[src/rtl/arith_serial_pkg.sv]
// Shared types and helpers for the bit-serial add/subtract unit.
package arith_serial_pkg;

  localparam int unsigned WIDTH_DEFAULT = 8;

  typedef enum logic {
    IDLE  = 1'b0,
    SHIFT = 1'b1
  } state_t;

  // Signed overflow from operand sign bits and the result sign bit.
  function automatic logic ovf(input logic a_msb, input logic b_msb, input logic s_msb);
    return (a_msb == b_msb) && (s_msb != a_msb);
  endfunction

endpackage

[src/rtl/arith_serial_fa_cell.sv]
// One-bit full adder; the only arithmetic element in the serial datapath.
module arith_serial_fa_cell (
  input  logic a_i,
  input  logic b_i,
  input  logic cin_i,
  output logic s_o,
  output logic cout_o
);

  assign s_o    = a_i ^ b_i ^ cin_i;
  assign cout_o = (a_i & b_i) | (a_i & cin_i) | (b_i & cin_i);

endmodule

[src/rtl/arith_serial.sv]
// Bit-serial A +/- B with signed overflow; one result bit per clock, LSB first.
module arith_serial
  import arith_serial_pkg::*;
#(
  parameter int unsigned WIDTH = WIDTH_DEFAULT
) (
  input  logic             clk,
  input  logic             rst,
  input  logic [WIDTH-1:0] A,
  input  logic [WIDTH-1:0] B,
  input  logic             SUB,
  input  logic             strt,
  output logic [WIDTH-1:0] SUM,
  output logic             OV,
  output logic             busy,
  output logic             done
);

  localparam int unsigned CNT_W = (WIDTH > 2) ? $clog2(WIDTH) : 1;
  localparam logic [CNT_W-1:0] CNT_LAST = CNT_W'(WIDTH - 1);

  state_t             state_q, state_d;
  logic [WIDTH-1:0]   a_sh_q, a_sh_d;
  logic [WIDTH-1:0]   b_sh_q, b_sh_d;
  logic [WIDTH-2:0]   res_sh_q, res_sh_d;
  logic               carry_q, carry_d;
  logic [CNT_W-1:0]   cnt_q, cnt_d;
  logic               a_msb_q, a_msb_d;
  logic               b_msb_q, b_msb_d;
  logic [WIDTH-1:0]   sum_q, sum_d;
  logic               ov_q, ov_d;
  logic               done_q, done_d;
  logic               s_c;
  logic               cout_c;
  logic               last_c;

  arith_serial_fa_cell u_fa (
    .a_i   (a_sh_q[0]),
    .b_i   (b_sh_q[0]),
    .cin_i (carry_q),
    .s_o   (s_c),
    .cout_o(cout_c)
  );

  assign last_c = (cnt_q == CNT_LAST);

  always_ff @(posedge clk or posedge rst) begin
    if (rst) state_q <= IDLE;
    else     state_q <= state_d;
  end

  always_comb begin
    state_d = state_q;
    case (state_q)
      IDLE:    if (strt)   state_d = SHIFT;
      SHIFT:   if (last_c) state_d = IDLE;
      default: state_d = IDLE;
    endcase
  end

  // Datapath next values; outputs only move on the completing edge.
  always_comb begin
    a_sh_d   = a_sh_q;
    b_sh_d   = b_sh_q;
    res_sh_d = res_sh_q;
    carry_d  = carry_q;
    cnt_d    = cnt_q;
    a_msb_d  = a_msb_q;
    b_msb_d  = b_msb_q;
    sum_d    = sum_q;
    ov_d     = ov_q;
    done_d   = 1'b0;
    case (state_q)
      IDLE: begin
        if (strt) begin
          a_sh_d  = A;
          b_sh_d  = B ^ {WIDTH{SUB}};
          carry_d = SUB;
          cnt_d   = '0;
          a_msb_d = A[WIDTH-1];
          b_msb_d = B[WIDTH-1] ^ SUB;
        end
      end
      SHIFT: begin
        a_sh_d   = a_sh_q >> 1;
        b_sh_d   = b_sh_q >> 1;
        res_sh_d = (WIDTH-1)'({s_c, res_sh_q} >> 1);
        carry_d  = cout_c;
        cnt_d    = cnt_q + CNT_W'(1);
        if (last_c) begin
          sum_d  = {s_c, res_sh_q};
          ov_d   = ovf(a_msb_q, b_msb_q, s_c);
          done_d = 1'b1;
        end
      end
      default: ;
    endcase
  end

  always_ff @(posedge clk or posedge rst) begin
    if (rst) begin
      a_sh_q   <= '0;
      b_sh_q   <= '0;
      res_sh_q <= '0;
      carry_q  <= 1'b0;
      cnt_q    <= '0;
      a_msb_q  <= 1'b0;
      b_msb_q  <= 1'b0;
      sum_q    <= '0;
      ov_q     <= 1'b0;
      done_q   <= 1'b0;
    end else begin
      a_sh_q   <= a_sh_d;
      b_sh_q   <= b_sh_d;
      res_sh_q <= res_sh_d;
      carry_q  <= carry_d;
      cnt_q    <= cnt_d;
      a_msb_q  <= a_msb_d;
      b_msb_q  <= b_msb_d;
      sum_q    <= sum_d;
      ov_q     <= ov_d;
      done_q   <= done_d;
    end
  end

  assign SUM  = sum_q;
  assign OV   = ov_q;
  assign done = done_q;
  assign busy = (state_q == SHIFT);

endmodule

[config.mk]
export PLATFORM = ihp-sg13g2
export DESIGN_NAME = arith_serial
export DESIGN_NICKNAME = d
export VERILOG_FILES = /design/src/rtl/arith_serial_pkg.sv /design/src/rtl/arith_serial_fa_cell.sv /design/src/rtl/arith_serial.sv
export SDC_FILE = /design/constraint.sdc
export NUM_CORES = 1
export LEC_CHECK = 0
export BUFFER_PORTS_ARGS = -buffer_cell sg13g2_buf_4
export CORE_MARGIN = 20
export CORE_UTILIZATION = 45
export DETAILED_ROUTE_END_ITERATION = 10
export PLACE_DENSITY = 0.73
export SYNTH_ARGS = -nofsm -noshare
export SYNTH_HDL_FRONTEND = slang
export SYNTH_HIERARCHICAL = 1
export SYNTH_SLANG_ARGS = --single-unit
[constraint.sdc]
create_clock -name clk -period 2.5 [get_ports clk]
set_input_delay 0.5 -clock clk [delete_from_list [all_inputs] [get_ports clk]]
set_output_delay 0.5 -clock clk [all_outputs]
set_load 0.1 [all_outputs]
# Yosys cells after proc, flatten, opt, wreduce, memory -nomap -nowiden
# Cells that the tools add are included.
[totals] regBits=40 inputBits=20 elab_cells=42 out_inout_bits=11
[classes] add_sub_neg=1 reduce_logical=3 n_mux=13 bitwise_logic=10 eq_ne=4
[ops] operator="case mux 8 bit (2 select lines)" n=2
[ops] operator="two-way mux 8 bit" n=2
[ops] operator="bitwise XOR 8 bit" n=1
[ops] operator="case mux 3 bit (2 select lines)" n=1
[ops] operator="two-way mux 1 bit" n=5
[ops] operator="case mux 1 bit (2 select lines)" n=2
[ops] operator="AND reduction 2 bit" n=2
[ops] operator="adder 3 x 1 -> 3 bit (second input constant)" n=1
[ops] operator="bitwise AND 1 bit" n=3
[ops] operator="equality test 3 bit (second input constant)" n=1
[ops] operator="two-way mux 3 bit" n=1
[ops] operator="bitwise XOR 1 bit" n=3
[ops] operator="!= test 2 bit (second input constant)" n=1
[ops] operator="OR 1 bit" n=2
[ops] operator="equality test 1 bit" n=1
[ops] operator="logical AND 1 bit" n=1
[ops] operator="!= test 1 bit" n=1
[ops] operator="NOT 1 bit" n=1

# Longest topological paths before layout
# Gate-level depths: netlist of the first run.
[logic_depth] ltp_word=4 mapped_depth=5 depth_no_buf=5

# Cells and area by module
# The synthesis of the first run kept the hierarchy.
[by_module_without_submodules] mod="arith_serial" n_inst=1 cells_per_inst=159 area_per_inst_um2=3265.9
[by_module_without_submodules] mod="arith_serial_fa_cell" n_inst=1 cells_per_inst=5 area_per_inst_um2=52.6

# Least setup slack after synthesis of the first run
# OpenSTA, ideal clock, no wires.
[synth_timing] path_type="flip-flop to flip-flop" startpoint="register state_q, in the netlist busy" endpoint="register sum_q[0], in the netlist SUM[0]" synth_period_minus_slack_ns=1.219 stages_incl_launch_ff=5 slack_ns=1.281 path_buffers=2 required_ns=2.376 setup_ns=0.124 arrival_ns=1.095 path_cell_list="dfrbpq_1 -> buf_8 -> nand4_1 -> buf_4 -> mux2_1"
[synth_via] elab_chain_len=1
[synth_lines] item="start, declared" line_no="arith_serial.sv:22" text="state_t state_q, state_d;"
[synth_lines] item="start signal, assigned" line_no="arith_serial.sv:49" text="else state_q <= state_d;"
[synth_lines] item="AND reduction 2 bit (no line)"
[synth_lines] item="end signal, assigned" line_no="arith_serial.sv:120" text="sum_q <= sum_d;"
[synth_lines] item="end, declared" line_no="arith_serial.sv:30" text="logic [WIDTH-1:0] sum_q, sum_d;"
# Every way passes these cells.
# A chain may end at the register's enable or synchronous reset.

# Final worst setup path of the first run
[layout_timing] startpoint="register state_q, in the netlist busy" endpoint="output busy"
[layout_rtl] item="end, declared" line_no="arith_serial.sv:15" text="output logic busy,"
# No word-level cell between the ends.

==> flow_metrics.env, run 1 <==
export IMPL_use_metal4=0.002994
export IMPL_io_pins=31
export IMPL_coreArea_um2=7105
export IMPL_startpoint="busy"
export IMPL_tap_cells=0
export IMPL_viasPerCell=5.967
export IMPL_cts_tree="built"
export IMPL_multi_input_area_um2=1228
export IMPL_row_count=22
export IMPL_fillers=391
export IMPL_synthCells=164
export IMPL_fin_setup_tns_ns=0
export IMPL_routed_wl_um=5242
export IMPL_path_buf_inv=2
export IMPL_vias=1259
export IMPL_dp_cells=202
export IMPL_ys_types=17
export IMPL_die_w_um=125.9
export IMPL_critPathLaunchType="register"
export IMPL_required_ns=2.00
export IMPL_clock_path_buffers=2
export IMPL_cts_resized=0
export IMPL_min_path_type="register to register"
export IMPL_num_antenna_cells=0
export IMPL_r2r_slack_ns=1.30
export IMPL_crit_fanout=8
export IMPL_crit_arrival_ns=0.84
export IMPL_synth_ff_type="dfrbpq_1"
export IMPL_grtUsagemetal2=0.1189
export IMPL_endpoint_kind="primary output"
export IMPL_busiest_layer="Metal2"
export IMPL_first_global_vias=1343
export IMPL_yosysSeqAreaShare=0.5905
export IMPL_avgSynthCellArea_um2=20.23
export IMPL_overflow=0
export IMPL_cap_violations=0
export IMPL_synth_nets=184
export IMPL_regToRegStartpoint="busy"
export IMPL_hold_ws_ns=0.2905
export IMPL_cts_root_buf="buf_4"
export IMPL_rr_worst_depth=6
export IMPL_fmax_mhz=747.0
export IMPL_ir_drop_mv=5.659
export IMPL_htree_levels=3
export IMPL_p_leak_uw=0.2218
export IMPL_tightest_slew_ns=0.4113
export IMPL_cellPowerDensity_nw_per_um2=612.8
export IMPL_final_cells=211
export IMPL_fin_nets=233
export IMPL_synth_largest_area_cell="dfrbpq_1"
export IMPL_dr_wl_metal4_um=164
export IMPL_wl_per_cell_um=24.84
export IMPL_drv_slew=0
export IMPL_ctsHoldBuffers=0
export IMPL_hold_violations=0
export IMPL_synth_ff_latch_count=40
export IMPL_grt_pass1_wl_um=8496
export IMPL_r2r_end="a_sh_q[4]"
export IMPL_grtUsageTotal=0.05014
export IMPL_clkSinkCount=40
export IMPL_critical_path_max_stage_delay_ns=0.24
export IMPL_fin_crit_sh=0.5355
export IMPL_post_route_util=0.5508
export IMPL_grt_antenna_before_repair=0
export IMPL_finalClockSkew_ns=0.003600
export IMPL_rsz0062_at_grt="no"
export IMPL_ys_top_cells_by_area="dfrbpq_1 59%, mux2_1 13%, a21oi_1 5.2%"
export IMPL_die_height_um=125.9
export IMPL_hpwl_um=4144
export IMPL_wl_metal2_um=2580
export IMPL_postRouteAntennaNets=0
export IMPL_cts_buffers_inserted=9
export IMPL_seq_area_um2=1960
export IMPL_drc=0
export IMPL_dr_wl_metal3_um=2497
export IMPL_cts_setup_buffers=0
export IMPL_place_congestion=0.5225
export IMPL_fin_crit_ns=1.339
export IMPL_worstSetupPathType="register to primary output"
export IMPL_start_util=0.4671
export IMPL_yosys_warnings=4
export IMPL_crit_end="busy"
export IMPL_clk_latency_ns=0.23
export IMPL_die_area_um2=15840
export IMPL_cpMaxStageDelayCell="buf_4"
export IMPL_grt_max_degree=9
export IMPL_port_buffers=30
export IMPL_slew_headroom=0.8360
export IMPL_netlist_area_um2=3319
export IMPL_synth_top_cell_area_share=0.5905
export IMPL_dr_first_iter_drc_count=46
export IMPL_drv_fanout=0
export IMPL_critPathTopFamily="buffers and inverters"
export IMPL_status="completed"
export IMPL_clkTransAtPathRegs_ns=0.04
export IMPL_final_layout_size_suffix_gt1_frac=0.1848
export IMPL_crit_chain="buf_1 > buf_4"
export IMPL_cp_depth=2
export IMPL_use_metal3=0.08337
export IMPL_setup_violations=0
export IMPL_areaGrowthSynthToFinish_pct=17.93
export IMPL_dr_pass1_iters=4
[cell type report]
cell class / instances / area share
clock buffer: 9 / 0.03338
inverter: 4 / 0.005563
multi-input combinational: 109 / 0.3139
sequential: 40 / 0.5007
timing repair buffer: 49 / 0.1465
[worst register-to-register path: stages, from the launching register on]
cell	delay [ns]
dfrbpq_1	0.18
buf_1	0.19
buf_1	0.21
buf_1	0.18
buf_1	0.18
nand2_1	0.08
o21ai_1	0.04
[cell usage after synthesis, drive strengths merged, types with 2 or more instances]
library cell,count
buf,11
dfrbpq,40
nor2,12
o21ai,13
nand4,2
nand2,12
inv,4
a21oi,19
nand2b,4
nor2b,11
mux2,24
xnor2,9
xor2,2
[layer usage]
metal | share of wire | up-vias
Metal5 | 0 | -
Metal3 | 0.48 | 26
Metal2 | 0.49 | 556
Metal1 | - | 677
Metal4 | 0.031 | 0
[power by group]
group / switching [uW] / internal [uW]
registers: 107 / 1230
clock network: 134 / 132
logic: 463 / 337
total: 704 / 1690
[sequential cells by signal, indices dropped and copies added (netlist names)]
signal / count
OV: 1
SUM: 8
a_msb_q: 1
a_sh_q: 8
b_msb_q: 1
b_sh_q: 8
busy: 1
carry_q: 1
cnt_q: 3
done: 1
res_sh_q: 7
[cells in the final DEF (no fill, tap or decap)]
cell,n
buf_4,39
dfrbpq_1,40
xor2_1,2
a22oi_1,1
inv_1,4
nand2_1,12
o21ai_1,13
a21oi_1,19
xnor2_1,9
nor2_1,12
nand2b_1,4
buf_1,19
mux2_1,24
nor2b_1,11
nand4_1,2
[cell families (layout without fill, tap and decap cells)]
kind of cell / count (synthesis) / count (layout) / synth area share
simple gates: 41 / 41 / 0.1001
flops: 40 / 40 / 0.5905
compound gates: 33 / 33 / 0.09075
mux: 24 / 24 / 0.1312
buf+inv: 15 / 62 / 0.03937
xor+xnor: 11 / 11 / 0.04811
[worst min path at each step]
stage,to,depth (start not counted),startpoint
after global placement,a_sh_q[6],2,a_sh_q[7]
after floorplan,a_sh_q[1],2,a_sh_q[2]
after detailed placement,OV,2,OV
after CTS,a_sh_q[0],2,a_sh_q[1]
after global routing,a_sh_q[0],2,a_sh_q[1]
final,a_sh_q[0],2,a_sh_q[1]
[per-stage QoR]
| step | instance area (um^2) | power, uW | setup WS [ns] |
|---|---|---|---|
| 6_report | 3914 | 2398 | 1.161 |
| 5_1_grt | 3914 | 2511 | 1.081 |
| 4_1_cts | 3914 | 2420 | 1.134 |
| 3_5_place_dp | 3783 | 2155 | 1.224 |
| 3_3_place_gp | 3783 | 2124 | 1.268 |
| 2_1_floorplan | 3319 | 1955 | 1.096 |
(Power assumes the default switching activity.)
==> run 2: changes to the inputs <==
- PLACE_DENSITY: 0.73 -> 0.76
- clock period: 2.5 -> 1.1 ns (I/O delays scaled with it)
==> flow_metrics.env, run 2 (synthesis results as in run 1) <==
export IMPL_status="completed"
export IMPL_coreArea_um2=7105
export IMPL_row_count=22
export IMPL_routed_wl_um=5393
export IMPL_slew_headroom=0.9058
export IMPL_wl_metal2_um=2879
export IMPL_tightest_slew_ns=0.2363
export IMPL_htree_levels=3
export IMPL_areaGrowthSynthToFinish_pct=22.69
export IMPL_die_height_um=125.9
export IMPL_clk_latency_ns=0.23
export IMPL_highest_layer="Metal4"
export IMPL_crit_fanout=8
export IMPL_multi_input_area_um2=1228
export IMPL_setup_violations=0
export IMPL_min_path_type="primary input to register"
export IMPL_viasPerCell=5.563
export IMPL_stdcell_area_um2=4072
export IMPL_endpoint_kind="register"
export IMPL_grt_max_degree=9
export IMPL_final_cell_mix="39 x dfrbpq_1, 39 x buf_4, 32 x buf_1"
export IMPL_die_area_um2=15840
export IMPL_fin_crit_ns=0.9950
export IMPL_fin_nets=244
export IMPL_grtUsageTotal=0.05021
export IMPL_final_layout_size_suffix_gt1_frac=0.2009
export IMPL_worstSetupPathType="register to register"
export IMPL_crit_arrival_ns=1.10
export IMPL_dr_pass1_iters=4
export IMPL_dr_wl_metal3_um=2468
export IMPL_cap_violations=0
export IMPL_seq_area_um2=1961
export IMPL_place_congestion=0.5210
export IMPL_rsz0062_at_grt="no"
export IMPL_crit_chain="buf_8 > buf_1 > buf_1 > mux2_1"
export IMPL_dr_wl_metal4_um=44
export IMPL_io_pins=31
export IMPL_p_leak_uw=0.2124
export IMPL_finalClockSkew_ns=0.006174
export IMPL_num_antenna_cells=0
export IMPL_first_global_vias=1360
export IMPL_path_buf_inv=3
export IMPL_overflow=0
export IMPL_dr_first_iter_drc_count=42
export IMPL_required_ns=1.21
export IMPL_fillers=393
export IMPL_start_util=0.4671
export IMPL_grt_antenna_before_repair=0
export IMPL_fin_setup_tns_ns=0
export IMPL_fin_crit_sh=0.9046
export IMPL_drv_slew=0
export IMPL_cts_root_buf="buf_4"
export IMPL_critical_path_max_stage_delay_ns=0.25
export IMPL_cts_tree="built"
export IMPL_vias=1274
export IMPL_grt_pass1_wl_um=8654
export IMPL_hpwl_um=4095
export IMPL_cpMaxStageDelayCell="buf_1"
export IMPL_drc=0
export IMPL_tap_cells=0
export IMPL_ir_drop_mv=6.234
export IMPL_clkTransAtPathRegs_ns=0.04
export IMPL_crit_path_frequent_cell="buf_1"
export IMPL_die_w_um=125.9
export IMPL_drv_fanout=0
export IMPL_cellPowerDensity_nw_per_um2=1383
export IMPL_critPathTopFamily="buffers and inverters"
export IMPL_placed_area_um2=3888
export IMPL_postRouteAntennaNets=0
export IMPL_cts_buffers_inserted=9
export IMPL_fmax_mhz=1005
export IMPL_hold_violations=0
export IMPL_wl_per_cell_um=23.55
export IMPL_critPathLaunchType="register"
export IMPL_clkSinkCount=40
export IMPL_clock_path_buffers=2
export IMPL_port_buffers=30
run 2: area by class of cell:
cell class                      count  share of cell area
Inverter                            4            0.005793
Sequential cell                    40              0.4817
Clock buffer                       16             0.04456
Multi-Input combinational cell    109              0.3017
Timing Repair Buffer               60              0.1662
run 2: final timing paths:
kind / startpoint / endpoint / slack, ns / cells past startpoint
max in group asynchronous: rst / b_sh_q[4] / 0.48 / 4
min reg2reg: a_sh_q[1] / a_sh_q[0] / 0.29 / 2
max: busy / res_sh_q[3] / 0.10 / 4
min: A[7] / a_sh_q[7] / 0.17 / 3
max reg2reg: busy / res_sh_q[3] / 0.10 / 4
min in group asynchronous: rst / SUM[0] / 0.25 / 2
run 2: what timing repair did:
action / CTS / global route
setup endpoints to repair: 0 / 2
hold buffers: 0 / 0
resized for setup: 0 / 1
setup buffers: 0 / 0
run 2: metal layers:
layer   track usage  vias up
Metal1            -      707
Metal2       0.1275      554
Metal3      0.07932       13
Metal4            0        0
Metal5            0        -
run 2: worst min-delay path, cell delays in order:
cell and delay, ns:
buf_4 0.06, nand2_1 0.03, a21oi_1 0.05
run 2: where the power goes:
part | switching (uW) | internal [uW] | total [uW]
sequential | 258 | 2790 | 3050
clock | 332 | 371 | 703
combinational | 1060 | 825 | 1880
total | 1650 | 3980 | 5630
run 2: metrics by stage:
stage	power, uW	utilization	instances	setup WS, ns	hold WS, ns
after global placement	4882	0.5462	212	0.2476	0.2717
after global routing	5894	0.5730	229	0.02344	0.1614
after CTS	5676	0.5728	229	0.07675	0.1619
after floorplan	4444	-	164	0.05911	0.2656
final	5633	0.5730	229	0.1050	0.1661
after detailed placement	4963	0.5472	213	0.09103	0.2879
